### src/rtl/input_control.sv
// -----------------------------------------------------------------------------
// input_control
//   Fetches one dense operand tile (LANE_COUNT lanes x N rows) from L2 BRAM
//   into a local L1 buffer, then streams it into the PE array with a
//   one-cycle-per-group diagonal skew: group p receives row r in stream
//   cycle r+p. stream_done pulses once the last skewed beat has left.
//
// Ports
//   clk, rst_n        clock, asynchronous active-low reset
//   input_start       start request, sampled only in IDLE
//   input_address     L2 read byte address (lane-major layout)
//   input_L2_enable   L2 read enable
//   input_L2_wenable  L2 byte write enable, tied to 0 (read-only client)
//   input_data        L2 read data, valid one cycle after the enable cycle
//   stream_data[p]    skewed operand for PE group p, slot a at [a*DW +: DW]
//   stream_valid[p]   per-group beat valid
//   stream_done       one-cycle pulse at end of stream
//   busy              high in every state except IDLE and RESET
// -----------------------------------------------------------------------------
module input_control #(
  parameter int          M            = 4,
  parameter int          ALPHA        = 2,
  parameter int          DATA_WIDTH   = 16,
  parameter int          N            = 4,
  parameter logic [31:0] BASE_ADDRESS = 32'h4000_0000
) (
  input  logic                          clk,
  input  logic                          rst_n,
  input  logic                          input_start,
  output logic [31:0]                   input_address,
  output logic                          input_L2_enable,
  output logic [3:0]                    input_L2_wenable,
  input  logic [31:0]                   input_data,
  output logic [ALPHA*DATA_WIDTH-1:0]   stream_data  [0:M/ALPHA-1],
  output logic                          stream_valid [0:M/ALPHA-1],
  output logic                          stream_done,
  output logic                          busy
);

  localparam int M_SCALED   = M / ALPHA;
  localparam int LANE_COUNT = M_SCALED * ALPHA;
  localparam int TOTAL      = LANE_COUNT * N;     // reads per tile
  localparam int STREAM_LEN = N + M_SCALED - 1;   // skewed stream cycles
  localparam int BYTES      = DATA_WIDTH / 8;
  localparam int I_W        = $clog2(TOTAL + 1);
  localparam int C_W        = $clog2(STREAM_LEN + 1);
  localparam int AW         = (TOTAL > 1) ? $clog2(TOTAL) : 1;

  typedef enum logic [2:0] {
    S_RESET, S_IDLE, S_FETCH, S_FETCH_DRAIN, S_STREAM, S_DONE
  } state_t;

  state_t                       state_q, state_d;
  logic [I_W-1:0]               cnt_i_q, cnt_i_d, cnt_i_nxt;
  logic [C_W-1:0]               cnt_c_q, cnt_c_d;
  logic [31:0]                  addr_d;
  logic                         en_d, done_d, busy_d;
  logic [ALPHA*DATA_WIDTH-1:0]  data_d  [0:M_SCALED-1];
  logic                         valid_d [0:M_SCALED-1];

  // Capture pipeline: the read issued in cycle k returns in cycle k+1, so
  // the issued L1 index is delayed by one cycle alongside a pending flag.
  logic                         rd_pend_q;
  logic [AW-1:0]                cap_idx_q;

  // L1 is flat and lane-major: entry (lane, row) lives at lane*N + row,
  // which is also the issue counter value of the read that fills it.
  logic [DATA_WIDTH-1:0]        l1_mem [0:TOTAL-1];

  // Only the low DATA_WIDTH bits of the L2 word carry an element.
  logic unused_data;
  assign unused_data = ^input_data;

  assign input_L2_wenable = 4'b0000;
  assign cnt_i_nxt        = cnt_i_q + I_W'(1);

  // NOTE: every signal written here gets a default first, so no path through
  // the case leaves a value unassigned and no latch is inferred.
  always_comb begin
    state_d = state_q;
    cnt_i_d = cnt_i_q;
    cnt_c_d = cnt_c_q;
    addr_d  = input_address;
    en_d    = 1'b0;
    done_d  = 1'b0;
    valid_d = '{default: 1'b0};
    data_d  = '{default: '0};

    case (state_q)
      S_RESET: state_d = S_IDLE;

      S_IDLE: begin
        if (input_start) begin
          state_d = S_FETCH;
          cnt_i_d = '0;
          en_d    = 1'b1;
          addr_d  = BASE_ADDRESS;
        end
      end

      S_FETCH: begin
        if (cnt_i_q == I_W'(TOTAL - 1)) begin
          state_d = S_FETCH_DRAIN;
        end else begin
          cnt_i_d = cnt_i_nxt;
          en_d    = 1'b1;
          // (lane*N + row) == issue index, so the lane-major address is linear.
          addr_d  = BASE_ADDRESS + 32'(cnt_i_nxt) * 32'(BYTES);
        end
      end

      S_FETCH_DRAIN: begin
        cnt_c_d = '0;
        state_d = S_STREAM;
      end

      S_STREAM: begin
        for (int p = 0; p < M_SCALED; p++) begin
          if (int'(cnt_c_q) >= p && int'(cnt_c_q) < p + N) begin
            valid_d[p] = 1'b1;
            for (int a = 0; a < ALPHA; a++) begin
              data_d[p][a*DATA_WIDTH +: DATA_WIDTH] =
                l1_mem[AW'((ALPHA*p + a)*N + int'(cnt_c_q) - p)];
            end
          end
        end
        if (cnt_c_q == C_W'(STREAM_LEN - 1)) state_d = S_DONE;
        else                                 cnt_c_d = cnt_c_q + C_W'(1);
      end

      S_DONE: begin
        done_d  = 1'b1;
        state_d = S_IDLE;
      end

      default: state_d = S_RESET;
    endcase
  end

  assign busy_d = (state_d != S_IDLE) && (state_d != S_RESET);

  // NOTE: sequential state uses non-blocking assignments so every register
  // samples pre-edge values regardless of statement order.
  always_ff @(posedge clk or negedge rst_n) begin
    if (!rst_n) begin
      state_q         <= S_RESET;
      cnt_i_q         <= '0;
      cnt_c_q         <= '0;
      input_address   <= '0;
      input_L2_enable <= 1'b0;
      stream_data     <= '{default: '0};
      stream_valid    <= '{default: 1'b0};
      stream_done     <= 1'b0;
      busy            <= 1'b0;
      rd_pend_q       <= 1'b0;
      cap_idx_q       <= '0;
    end else begin
      state_q         <= state_d;
      cnt_i_q         <= cnt_i_d;
      cnt_c_q         <= cnt_c_d;
      input_address   <= addr_d;
      input_L2_enable <= en_d;
      stream_data     <= data_d;
      stream_valid    <= valid_d;
      stream_done     <= done_d;
      busy            <= busy_d;
      rd_pend_q       <= (state_q == S_FETCH);
      cap_idx_q       <= AW'(cnt_i_q);
    end
  end

  // NOTE: the L1 array has no reset; every entry is rewritten by a fetch
  // before streaming reads it, so clearing it would only cost logic.
  always_ff @(posedge clk) begin
    if (rd_pend_q) l1_mem[cap_idx_q] <= input_data[DATA_WIDTH-1:0];
  end

endmodule

### config.mk
export PLATFORM = ihp-sg13g2
export DESIGN_NAME = input_control
export DESIGN_NICKNAME = d
export VERILOG_FILES = /design/src/rtl/input_control.sv
export SDC_FILE = /design/constraint.sdc
export NUM_CORES = 1
export LEC_CHECK = 0
export ABC_AREA = 1
export BUFFER_PORTS_ARGS = -buffer_cell sg13g2_buf_2
export CORE_MARGIN = 24
export CORE_UTILIZATION = 50
export DETAILED_ROUTE_END_ITERATION = 8
export GPL_TIMING_DRIVEN = 0
export MAX_ROUTING_LAYER = Metal4
export PLACE_DENSITY = 0.72
export SETUP_SLACK_MARGIN = 0.4
export SKIP_CTS_REPAIR_TIMING = 1
export SLEW_MARGIN = 0
export SYNTH_ARGS = -nofsm -noshare
export SYNTH_HDL_FRONTEND = slang
export SYNTH_SLANG_ARGS = --single-unit
### constraint.sdc
create_clock -name clk -period 1.2 [get_ports clk]
set_input_delay 0.24 -clock clk [delete_from_list [all_inputs] [get_ports clk]]
set_output_delay 0.24 -clock clk [all_outputs]
set_load 0.005 [all_outputs]
==> impl_metrics.sql, run 1 <==
INSERT INTO impl_metrics (metric_group, metric, value, unit) VALUES
('floorplanning', 'row_count', '60', ''),
('sta', 'timing_max_transition_violations_final', '0', ''),
('floorplanning', 'tapCellCount', '0', ''),
('sta', 'finalCriticalPeriod', '1.17', 'ns'),
('detailed_routing', 'drt.antenna.violating_nets', '0', ''),
('sta', 'timing.slew.headroom', '0.845', ''),
('yosys', 'netlist-cell-type-count', '26', ''),
('cells_and_area', 'insertedDiodeCount', '0', ''),
('sta', 'fmax', '0.858', 'GHz'),
('status', 'status', 'complete, no violations', ''),
('sta', 'fanout_violations', '0', ''),
('detailed_routing', 'metal2Wirelength', '37.4', 'mm'),
('clock_network', 'path_clk_slew', '0.03', 'ns'),
('sta', 'totalNegativeSetupSlack', '0', 'ns'),
('cells_and_area', 'ff_latch_area', '16800', 'sq um'),
('sta', 'setup_repair_after_global_routing_missed_its_margin', 'yes', ''),
('yosys', 'yosys.area_share.xor_xnor', '0.000545', ''),
('power', 'worst_ir_drop_vdd', '0.0387', 'V'),
('detailed_routing', 'drt-vias-per-instance', '6.09', ''),
('yosys', 'synth_mux_area_frac', '0', ''),
('cells_and_area', 'final_cell_area', '37500', 'sq um'),
('cells_and_area', 'multi_input_area', '8540', 'sq um'),
('cells_and_area', 'fin_util', '0.717', ''),
('cells_and_area', 'syn_to_final_growth', '40.6', '%'),
('clock_network', 'clk_root_buffer_cell', 'sg13g2_buf_8', ''),
('setup_path', 'critical_path.endpoint_type', 'flop', ''),
('cells_and_area', 'layout_commonest_cell', 'sg13g2_o21ai_1', ''),
('power', 'p_per_area', '986', 'nW/um^2'),
('floorplanning', 'fp.coreArea', '52300', 'sq um'),
('yosys', 'syn_area', '26600', 'sq um'),
('sta', 'holdWs', '0.101', 'ns'),
('clock_network', 'clock_sink_count', '342', ''),
('floorplanning', 'chipHeight', '279', 'microns'),
('power', 'power.static_leakage', '1300', 'nW'),
('sta', 'worst_pin_slew', '0.390', 'ns'),
('clock_network', 'cts_buf_count', '52', ''),
('place', 'hpwlAfterDp', '50.6', 'mm'),
('min_path', 'worstHoldPathType', 'input port to flop', ''),
('global_routing', 'number_of_global_route_vias_before_repair', '12200', ''),
('clock_network', 'htree_levels', '3', ''),
('setup_path', 'critPathArrivalTime', '1.34', 'ns'),
('global_routing', 'first_pass_grt_wire_length', '95.3', 'mm'),
('cells_and_area', 'fillerInstances', '2167', ''),
('place', 'post_dp_cell_area', '31100', 'sq um'),
('global_routing', 'grt_start_max_net_pins', '9', ''),
('sta', 'finalClockSkew', '0.00529', 'ns'),
('sta', 'setup_viols_final', '0', ''),
('cells_and_area', 'commonest_non_fill_non_tap_cells_in_the_layout', 'sg13g2_o21ai_1 (358), sg13g2_dfrbpq_1 (332), sg13g2_nand2_1 (262), sg13g2_tiehi (256), sg13g2_buf_2 (153)', ''),
('cells_and_area', 'finish.net_count', '2206', ''),
('floorplanning', 'die_w', '279', 'microns'),
('clock_network', 'clk-insertion-delay-late', '0.32', 'ns'),
('setup_path', 'critPathRequiredTime', '1.38', 'ns'),
('setup_path', 'path_max_fanout', '8', ''),
('yosys', 'simple_gate_fraction_of_synth_area', '0.133', ''),
('detailed_routing', 'via_count', '13300', ''),
('yosys', 'syn-instance-count', '1525', ''),
('floorplanning', 'die_area', '77700', 'sq um'),
('yosys', 'ys_warn_count', '1', ''),
('yosys', 'main_combinational_cell_family_by_area_after_synthesis', 'compound AO/OA/AOI/OAI gates', ''),
('place', 'io_buffer_count', '93', ''),
('sta', 'final.period_utilization', '0.971', ''),
('global_routing', 'grt.total_usage', '0.151', ''),
('detailed_routing', 'first_pass_iters', '5', ''),
('detailed_routing', 'metal4WireLength', '5.51', 'mm'),
('clock_network', 'tritoncts_clock_tree', 'built', ''),
('detailed_routing', 'drcViolationCount', '0', ''),
('yosys', 'synthesis.area_per_instance', '17.5', 'sq um'),
('yosys', 'synth-seq-area-share', '0.629', ''),
('detailed_routing', 'detail_route.wl_per_cell', '33.2', 'microns'),
('global_routing', 'initial_antenna_violation_count', '0', ''),
('setup_path', 'criticalPathCategory', 'flop to flop', '');
==> stage by stage <==
step                      power (mW)  setup WS [ns]
after CTS                       34.0         -0.511
after global placement          23.8         -0.453
after detailed placement        24.4         -0.501
after global routing            38.0        -0.0245
after floorplan                 22.0          0.272
final                           36.9         0.0345
==> synthesized netlist by cell type <==
| master | count | share of area |
|---|---|---|
| sg13g2_a21o_1 | 1 | 0.00048 |
| sg13g2_a21oi_1 | 91 | 0.031 |
| sg13g2_a21oi_2 | 30 | 0.016 |
| sg13g2_a22oi_1 | 6 | 0.0024 |
| sg13g2_and3_1 | 1 | 0.00048 |
| sg13g2_buf_1 | 110 | 0.030 |
| sg13g2_buf_2 | 29 | 0.0099 |
| sg13g2_buf_4 | 1 | 0.00054 |
| sg13g2_buf_8 | 4 | 0.0035 |
| sg13g2_dfrbpq_1 | 342 | 0.63 |
| sg13g2_inv_1 | 92 | 0.019 |
| sg13g2_inv_2 | 5 | 0.0014 |
| sg13g2_inv_4 | 2 | 0.00082 |
| sg13g2_nand2_1 | 296 | 0.081 |
| sg13g2_nand2_2 | 4 | 0.0016 |
| sg13g2_nand2b_1 | 72 | 0.025 |
| sg13g2_nand3_1 | 41 | 0.014 |
| sg13g2_nor2_1 | 26 | 0.0071 |
| sg13g2_nor2_2 | 5 | 0.0020 |
| sg13g2_nor2b_1 | 1 | 0.00034 |
| sg13g2_nor3_1 | 3 | 0.0010 |
| sg13g2_nor3_2 | 2 | 0.0012 |
| sg13g2_o21ai_1 | 358 | 0.12 |
| sg13g2_tiehi | 1 | 0.00027 |
| sg13g2_tielo | 1 | 0.00027 |
| sg13g2_xor2_1 | 1 | 0.00054 |
==> worst max-delay path, cell delays in order (launching register included) <==
cell and delay (ns):
sg13g2_dfrbpq_2 0.21, sg13g2_inv_4 0.04, sg13g2_nor3_2 0.12, sg13g2_buf_8 0.12, sg13g2_buf_1 0.08, sg13g2_nand2_2 0.09
sg13g2_buf_2 0.11, sg13g2_buf_8 0.08, sg13g2_buf_16 0.08, sg13g2_o21ai_1 0.11
==> report_power, final <==
part	internal (mW)	total (mW)	switching (mW)
Clock	6.33	9.70	3.37
Combinational	4.17	8.67	4.50
Sequential	17.8	18.5	0.763
Total	28.3	36.9	8.63
==> per-layer routing <==
metal	track usage	share of wire	vias to the layer above
Metal4	0.00561	0.076	0
Metal2	0.273	0.52	6351
Metal1	-	-	6287
Metal5	-	0	-
Metal3	0.169	0.41	618
==> final timing paths <==
check                                            start                         to  slack (ns)  cells past startpoint
max in group asynchronous                        rst_n     cap_idx_q[2]$_DFF_PN0_        0.17                      5
worst min-delay path                     input_data[9]    l1_mem[13][9]$_DFFE_PP_        0.10                      3
min in group asynchronous                        rst_n  stream_data[35]$_DFF_PN0_        0.34                      2
worst max register to register     rd_pend_q$_DFF_PN0_    l1_mem[4][10]$_DFFE_PP_        0.03                      9
worst max-delay path               rd_pend_q$_DFF_PN0_    l1_mem[4][10]$_DFFE_PP_        0.03                      9
worst min register to register  cnt_i_q[2]$_DFFE_PN0P_     cap_idx_q[2]$_DFF_PN0_        0.24                      0
==> layout make-up <==
type	instances	share of cell area
inverter	99	0.0169
clock inverter	1	0.000194
tie	286	0.0554
clock buffer	57	0.0638
timing repair buffer	308	0.121
sequential	342	0.448
buffer	144	0.0666
multi-input combinational	938	0.228
==> cells by family after synthesis <==
kind of cell | Yosys count
AO/OA/AOI/OAI | 486
other | 2
XOR/XNOR | 1
AND/OR/NAND/NOR | 451
buffers and inverters | 243
flip-flops | 342
==> flip-flops by register name (all words and copies together) (netlist names), 2 cells and up <==
signal         cells
cap_idx_q          4
cnt_c_q            3
cnt_i_q            4
input_address      2
l1_mem           256
state_q            3
stream_data       64
stream_valid       2
(Power assumes the default switching activity.)
==> inputs of run 2 (changes only) <==
ABC_AREA = default   (was 1)
==> run 2 against run 1 <==
  * Global-route usage fell by 4.0 points
  * Register-to-register slack worse by 0.09 ns
  * Highest routed layer unchanged
  * Power down 5.1%
  * Hold slack gained 0.12 ns
  * Critical path depth is 1 higher
  * Die area increased by 0.60%
  * Synthesized cell count down 38%
  * Fmax down 7.5%
  * Area after synthesis is 0.72% higher
  * The flow now finishes with violations (negative setup slack)
  * Clock power decreased by 0.6%
  * Combinational power decreased by 24%
==> impl_metrics.sql, run 2 <==
INSERT INTO impl_metrics (metric_group, metric, value, unit) VALUES
('status', 'status', 'finished with violations', ''),
('status', 'violations', 'negative setup slack', ''),
('yosys', 'synth_top_area_cell', 'sg13g2_dfrbpq_1', ''),
('power', 'seqPwrFrac', '0.536', ''),
('cells_and_area', 'finish.net_count', '1612', ''),
('power', 'p_per_area', '953', 'nW/um^2'),
('floorplanning', 'die_w', '280', 'microns'),
('detailed_routing', 'drcViolationCount', '0', ''),
('detailed_routing', 'via_count', '8752', ''),
('setup_path', 'critical_path.endpoint_type', 'flop', ''),
('place', 'io_buffer_count', '77', ''),
('floorplanning', 'top_level_ports', '140', ''),
('floorplanning', 'chipHeight', '280', 'microns'),
('sta', 'fmax', '0.794', 'GHz'),
('yosys', 'ys_warn_count', '1', ''),
('clock_network', 'clk-insertion-delay-late', '0.32', 'ns'),
('global_routing', 'number_of_global_route_vias_before_repair', '9040', ''),
('sta', 'setup_viols_final', '38', ''),
('setup_path', 'criticalPathCategory', 'flop to flop', ''),
('cells_and_area', 'layout_commonest_cell', 'sg13g2_dfrbpq_1', ''),
('sta', 'finalCriticalPeriod', '1.26', 'ns'),
('yosys', 'synthTopCellsByArea', 'sg13g2_dfrbpq_1 (62%), sg13g2_mux2_1 (17%), sg13g2_mux4_1 (9.1%)', ''),
('sta', 'worst_pin_slew', '0.321', 'ns'),
('detailed_routing', 'detail_route.wl_per_cell', '32.9', 'microns'),
('detailed_routing', 'first_pass_iters', '4', ''),
('place', 'pre_cts_ws', '-0.642', 'ns'),
('place', 'hpwlAfterDp', '36.8', 'mm'),
('power', 'power.internal', '28.8', 'mW'),
('yosys', 'synthesis.area_per_instance', '28.6', 'sq um'),
('power', 'clock_share_of_power', '0.275', ''),
('sta', 'final_hold_vios', '0', ''),
('place', 'globalplace.congestion', '0.607', ''),
('yosys', 'postSynthRegisterBits', '342', ''),
('global_routing', 'grt_start_max_net_pins', '9', ''),
('sta', 'timing.slew.headroom', '0.872', ''),
('min_path', 'worstHoldPathType', 'input port to flop', ''),
('floorplanning', 'initial_core_util', '0.511', ''),
('yosys', 'synth-seq-area-share', '0.624', ''),
('setup_path', 'path_max_fanout', '8', ''),
('setup_path', 'critPathRequiredTime', '1.40', 'ns'),
('yosys', 'syn-instance-count', '938', ''),
('power', 'total_switching_power', '6.25', 'mW'),
('setup_path', 'critPathArrivalTime', '1.46', 'ns'),
('detailed_routing', 'drt_first_iter_violations', '337', ''),
('power', 'worst_ir_drop_vdd', '0.0117', 'V'),
('yosys', 'synth_most_common_cell', 'sg13g2_dfrbpq_1', ''),
('cells_and_area', 'commonest_non_fill_non_tap_cells_in_the_layout', 'sg13g2_dfrbpq_1 (330), sg13g2_mux2_1 (257), sg13g2_tiehi (256), sg13g2_buf_1 (188), sg13g2_buf_16 (109)', ''),
('detailed_routing', 'drt.antenna.violating_nets', '0', ''),
('sta', 'totalNegativeSetupSlack', '-1.09', 'ns'),
('global_routing', 'grt.total_usage', '0.111', ''),
('sta', 'finalClockSkew', '0.0121', 'ns'),
('sta', 'final.period_utilization', '1.05', ''),
('clock_network', 'tritoncts_clock_tree', 'built', ''),
('detailed_routing', 'totalWireLength', '52.0', 'mm'),
('cells_and_area', 'syn_to_final_growth', '36.9', '%'),
('cells_and_area', 'drive_gt1_frac', '0.240', ''),
('cells_and_area', 'insertedDiodeCount', '0', ''),
('global_routing', 'first_pass_grt_wire_length', '71.1', 'mm'),
('sta', 'fanout_violations', '0', ''),
('job', 'maxCapViolations', '0', ''),
('power', 'share_comb_of_total_power', '0.189', ''),
('yosys', 'netlist-cell-type-count', '31', ''),
('clock_network', 'cts_buf_count', '52', ''),
('yosys', 'ys_dominant_reg_cell', 'sg13g2_dfrbpq_1', ''),
('floorplanning', 'die_area', '78200', 'sq um'),
('sta', 'timing.final.ws_setup', '-0.0595', 'ns'),
('yosys', 'yosys-top-cells-count', 'sg13g2_dfrbpq_1 (342), sg13g2_mux2_1 (257), sg13g2_buf_1 (66)', ''),
('yosys', 'syn_area', '26800', 'sq um'),
('clock_network', 'clk_root_buffer_cell', 'sg13g2_buf_8', ''),
('sta', 'timing_max_transition_violations_final', '0', ''),
('cells_and_area', 'reg.largest.list', 'l1_mem x256, stream_data x64', ''),
('power', 'power.static_leakage', '1380', 'nW'),
('sta', 'setup_repair_after_global_routing_missed_its_margin', 'yes', ''),
('cells_and_area', 'largest-register', 'l1_mem', ''),
('clock_network', 'htree_levels', '3', ''),
('global_routing', 'initial_antenna_violation_count', '0', ''),
('setup_path', 'cp-start-kind', 'flop', ''),
('floorplanning', 'row_count', '60', ''),
('power', 'sw_frac_of_total', '0.179', ''),
('yosys', 'synth_top_area_share', '0.624', ''),
('floorplanning', 'fp.coreArea', '52500', 'sq um'),
('floorplanning', 'tapCellCount', '0', ''),
('detailed_routing', 'drt-vias-per-instance', '5.54', ''),
('clock_network', 'clock_sink_count', '342', ''),
('global_routing', 'global_route.overflow_total', '0', ''),
('clock_network', 'path_clk_slew', '0.03', 'ns'),
('cells_and_area', 'number_of_flip_flops_under_the_largest_register_name', '256', ''),
('clock_network', 'clk_path_buf_depth', '3', '');
## run 2: area by class of cell
| cell class | count | area, sq um |
|---|---|---|
| Clock inverter | 1 | 7.26 |
| Buffer | 122 | 2210 |
| Timing Repair Buffer | 301 | 4520 |
| Multi-Input combinational cell | 466 | 8710 |
| Sequential cell | 342 | 16800 |
| Clock buffer | 57 | 2390 |
| Inverter | 6 | 41.7 |
| Fill cell | 2047 | 15700 |
| Tie cell | 286 | 2080 |
## run 2: worst max-delay path: stages, from the launching register on
cell	delay, ns
sg13g2_dfrbpq_1	0.19
sg13g2_buf_8	0.08
sg13g2_buf_16	0.06
sg13g2_nor2b_2	0.15
sg13g2_nand2b_1	0.13
sg13g2_nor2_2	0.10
sg13g2_buf_8	0.12
sg13g2_buf_16	0.08
sg13g2_buf_16	0.07
sg13g2_buf_16	0.07
sg13g2_and2_1	0.08
## run 2: power by group through the flow
stage,logic [mW],registers (mW),clock network (mW)
3_3_place_gp,5.08,18.8,0
5_1_grt,7.03,18.9,10.1
2_1_floorplan,4.15,18.6,0
6_report,6.61,18.8,9.64
4_1_cts,5.38,18.8,9.70
3_5_place_dp,5.33,18.9,0
## run 2: final timing paths
| path | endpoint | depth (start not counted) | from | slack, ns |
|---|---|---|---|---|
| min reg2reg | l1_mem[12][1]$_DFFE_PP_ | 1 | l1_mem[12][1]$_DFFE_PP_ | 0.31 |
| max reg2reg | stream_data[55]$_DFF_PN0_ | 10 | state_q[2]$_DFF_PN0_ | -0.06 |
| min in group asynchronous | stream_data[13]$_DFF_PN0_ | 3 | rst_n | 0.37 |
| max | stream_data[55]$_DFF_PN0_ | 10 | state_q[2]$_DFF_PN0_ | -0.06 |
| max in group asynchronous | stream_data[47]$_DFF_PN0_ | 6 | rst_n | 0.44 |
| min | l1_mem[1][0]$_DFFE_PP_ | 2 | input_data[0] | 0.22 |
## run 2: logic make-up (layout without fill, tap and decap cells)
kind of cell / count (synthesis) / in the layout / share of synthesized area
other: 2 / 286 / 0.000541
buffers and inverters: 128 / 487 / 0.0559
AO/OA/AOI/OAI: 23 / 23 / 0.00872
AND/OR/NAND/NOR: 121 / 121 / 0.0452
flip-flops: 342 / 342 / 0.624
multiplexers: 321 / 321 / 0.265
XOR/XNOR: 1 / 1 / 0.000541
## run 2: metrics by stage
stage          power (mW)  instances  instance area, sq um   util  hold WS [ns]
3_3_place_gp         23.9       1299                 30100  0.574         0.268
5_1_grt              36.1       1581                 36700  0.700         0.195
6_report             35.0       1581                 36700  0.700         0.218
2_1_floorplan        22.8       1222                 29400      -         0.245
4_1_cts              33.8       1428                 33000  0.630         0.145
3_5_place_dp         24.2       1370                 30600  0.584         0.277
## run 2: metal layers
metal | GRT usage | up-vias | wire length, microns
Metal1 | - | 4626 | -
Metal2 | 0.192 | 4045 | 28100
Metal3 | 0.134 | 81 | 23300
Metal4 | 0 | 0 | 581
Metal5 | - | - | 0
==> inputs of run 3 (changes only) <==
CELL_PAD_IN_SITES_DETAIL_PLACEMENT = 0   (was default)
CELL_PAD_IN_SITES_GLOBAL_PLACEMENT = 1   (was default)
CORE_ASPECT_RATIO = 1.2   (was default)
PLACE_DENSITY = default   (was 0.72)
PLACE_DENSITY_LB_ADDON = 0.1   (was default)
REMOVE_ABC_BUFFERS = 1   (was default)
==> run 3 against run 2 <==
  * The run now ends clean
  * Hold slack worse by 0.070 ns
  * Clock skew fell by 0.0038 ns
  * Sequential share of layout area is 1.7 points higher
  * Design area is 3.6% lower
  * Critical path depth decreased by 4
  * Via count fell by 3.9%
  * Power fell by 0.98%
  * Global-route usage barely moved
  * Clock power about the same
  * Register-to-register slack gained 0.10 ns
  * Combinational power decreased by 5.9%
  * First-iteration DRC count fell by 21%
  * Critical path type unchanged
==> impl_metrics.sql, run 3 (same netlist as run 2, synthesis figures left out) <==
INSERT INTO impl_metrics (metric_group, metric, value, unit) VALUES
('global_routing', 'first_pass_grt_wire_length', '70.6', 'mm'),
('cells_and_area', 'drive_gt1_frac', '0.252', ''),
('detailed_routing', 'via_count', '8407', ''),
('floorplanning', 'fp.coreArea', '52700', 'sq um'),
('sta', 'timing_max_transition_violations_final', '0', ''),
('cells_and_area', 'layout_commonest_cell', 'sg13g2_dfrbpq_1', ''),
('cells_and_area', 'insertedDiodeCount', '0', ''),
('detailed_routing', 'detail_route.wl_per_cell', '34.5', 'microns'),
('sta', 'worst_pin_slew', '0.295', 'ns'),
('sta', 'finalCriticalPeriod', '1.16', 'ns'),
('floorplanning', 'tapCellCount', '0', ''),
('status', 'status', 'complete, no violations', ''),
('power', 'power.static_leakage', '1440', 'nW'),
('cells_and_area', 'reg.largest.list', 'l1_mem x256, stream_data x64', ''),
('sta', 'finalClockSkew', '0.00828', 'ns'),
('power', 'p_per_area', '979', 'nW/um^2'),
('setup_path', 'cp-start-kind', 'flop', ''),
('floorplanning', 'chipHeight', '302', 'microns'),
('power', 'seqPwrFrac', '0.542', ''),
('min_path', 'worstHoldPathType', 'input port to flop', ''),
('detailed_routing', 'drcViolationCount', '0', ''),
('sta', 'timing.slew.headroom', '0.882', ''),
('clock_network', 'htree_levels', '3', ''),
('floorplanning', 'row_count', '66', ''),
('global_routing', 'initial_antenna_violation_count', '0', ''),
('place', 'placed_cells_incl_taps', '1309', ''),
('power', 'total_switching_power', '6.14', 'mW'),
('sta', 'setup_repair_after_global_routing_missed_its_margin', 'yes', ''),
('clock_network', 'clk_path_buf_depth', '3', ''),
('global_routing', 'global_route.overflow_total', '0', ''),
('cells_and_area', 'finish.net_count', '1511', ''),
('cells_and_area', 'syn_to_final_growth', '32.1', '%'),
('floorplanning', 'die_area', '78300', 'sq um'),
('detailed_routing', 'drt_first_iter_violations', '267', ''),
('power', 'worst_ir_drop_vdd', '0.0136', 'V'),
('clock_network', 'path_clk_slew', '0.03', 'ns'),
('floorplanning', 'die_w', '259', 'microns'),
('place', 'hpwlAfterDp', '35.4', 'mm'),
('job', 'maxCapViolations', '0', ''),
('floorplanning', 'top_level_ports', '140', ''),
('sta', 'totalNegativeSetupSlack', '0', 'ns'),
('cells_and_area', 'instances_no_fill', '1480', ''),
('setup_path', 'register_to_register_setup_slack', '0.04', 'ns'),
('cells_and_area', 'final_cell_area', '35400', 'sq um'),
('global_routing', 'grt_start_max_net_pins', '9', ''),
('cells_and_area', 'largest-register', 'l1_mem', ''),
('clock_network', 'clock_sink_count', '342', ''),
('cells_and_area', 'commonest_non_fill_non_tap_cells_in_the_layout', 'sg13g2_dfrbpq_1 (332), sg13g2_mux2_1 (257), sg13g2_tiehi (256), sg13g2_buf_2 (105), sg13g2_buf_16 (90)', ''),
('setup_path', 'criticalPathCategory', 'flop to flop', ''),
('sta', 'final.period_utilization', '0.966', ''),
('detailed_routing', 'drt.antenna.violating_nets', '0', ''),
('place', 'globalplace.congestion', '0.623', ''),
('detailed_routing', 'first_pass_iters', '4', ''),
('place', 'io_buffer_count', '93', ''),
('detailed_routing', 'totalWireLength', '51.1', 'mm'),
('sta', 'fanout_violations', '0', ''),
('sta', 'setup_viols_final', '0', ''),
('setup_path', 'critPathRequiredTime', '1.39', 'ns'),
('sta', 'fmax', '0.863', 'GHz'),
('floorplanning', 'initial_core_util', '0.509', ''),
('detailed_routing', 'drt-vias-per-instance', '5.68', ''),
('clock_network', 'clk-insertion-delay-late', '0.32', 'ns'),
('setup_path', 'critical_path.endpoint_type', 'flop', ''),
('power', 'final_total_power', '34.7', 'mW'),
('clock_network', 'cts_buf_count', '52', ''),
('clock_network', 'clk_root_buffer_cell', 'sg13g2_buf_8', ''),
('power', 'clock_share_of_power', '0.278', ''),
('global_routing', 'number_of_global_route_vias_before_repair', '8984', ''),
('power', 'power.internal', '28.5', 'mW'),
('cells_and_area', 'number_of_flip_flops_under_the_largest_register_name', '256', ''),
('clock_network', 'tritoncts_clock_tree', 'built', ''),
('power', 'sw_frac_of_total', '0.177', ''),
('setup_path', 'path_max_fanout', '7', ''),
('sta', 'final_hold_vios', '0', ''),
('setup_path', 'critPathArrivalTime', '1.35', 'ns'),
('global_routing', 'grt.total_usage', '0.111', ''),
('power', 'share_comb_of_total_power', '0.179', ''),
('place', 'post_dp_cell_area', '29100', 'sq um');
## run 3: changes by cell type in the layout (fill, tap and decap cells not counted), moves of 2 or more
cell,delta
sg13g2_buf_1,-100
sg13g2_buf_8,+10
sg13g2_a21oi_1,+3
sg13g2_dfrbpq_2,-2
sg13g2_inv_2,-2
sg13g2_dfrbpq_1,+2
sg13g2_a21oi_2,-3
sg13g2_buf_2,+11
sg13g2_buf_4,-3
sg13g2_buf_16,-19
## run 3: area by class of cell
type / instances / area [sq um]
Sequential cell: 342 / 16800
Fill cell: 2215 / 17300
Inverter: 6 / 43.5
Tie cell: 286 / 2080
Clock inverter: 1 / 7.26
Timing Repair Buffer: 322 / 5440
Clock buffer: 57 / 2390
Multi-Input combinational cell: 466 / 8710
## run 3: stage by stage
stage	setup WS, ns	utilization	hold slack (ns)
after global placement	-3.13	0.537	0.263
after floorplan	-1.83	-	0.245
after CTS	-0.987	0.598	0.127
final	0.0412	0.672	0.148
after detailed placement	-0.975	0.553	0.272
after global routing	-0.00979	0.672	0.121
## run 3: final timing paths
path	to	cells past startpoint	startpoint
min in group asynchronous	stream_data[57]$_DFF_PN0_	2	rst_n
min	l1_mem[8][3]$_DFFE_PP_	2	input_data[3]
max	l1_mem[0][14]$_DFFE_PP_	6	rd_pend_q$_DFF_PN0_
max in group asynchronous	stream_data[28]$_DFF_PN0_	4	rst_n
max reg2reg	l1_mem[0][14]$_DFFE_PP_	6	rd_pend_q$_DFF_PN0_
min reg2reg	cap_idx_q[1]$_DFF_PN0_	0	cnt_i_q[1]$_DFFE_PN0P_
## run 3: routing by layer
metal | global-route usage | vias to the layer above | wire length (microns)
Metal3 | 0.135 | 86 | 22300
Metal1 | - | 4430 | -
Metal5 | - | - | 0
Metal2 | 0.192 | 3891 | 27900
Metal4 | 0 | 0 | 897
## run 3: power by group through the flow
stage	logic, mW	clock network, mW	registers [mW]
after floorplan	3.69	0	18.9
after global placement	4.27	0	19.2
after detailed placement	4.88	0	18.9
after CTS	4.92	9.70	18.8
after global routing	6.64	10.1	19.0
final	6.22	9.66	18.8
## run 3: worst max-delay path, stage by stage, from the launching register on
cell             delay [ns]
sg13g2_dfrbpq_2        0.19
sg13g2_nor2b_2         0.13
sg13g2_nand2b_2        0.10
sg13g2_nor3_2          0.19
sg13g2_buf_8           0.15
sg13g2_buf_1           0.10
sg13g2_mux2_1          0.17
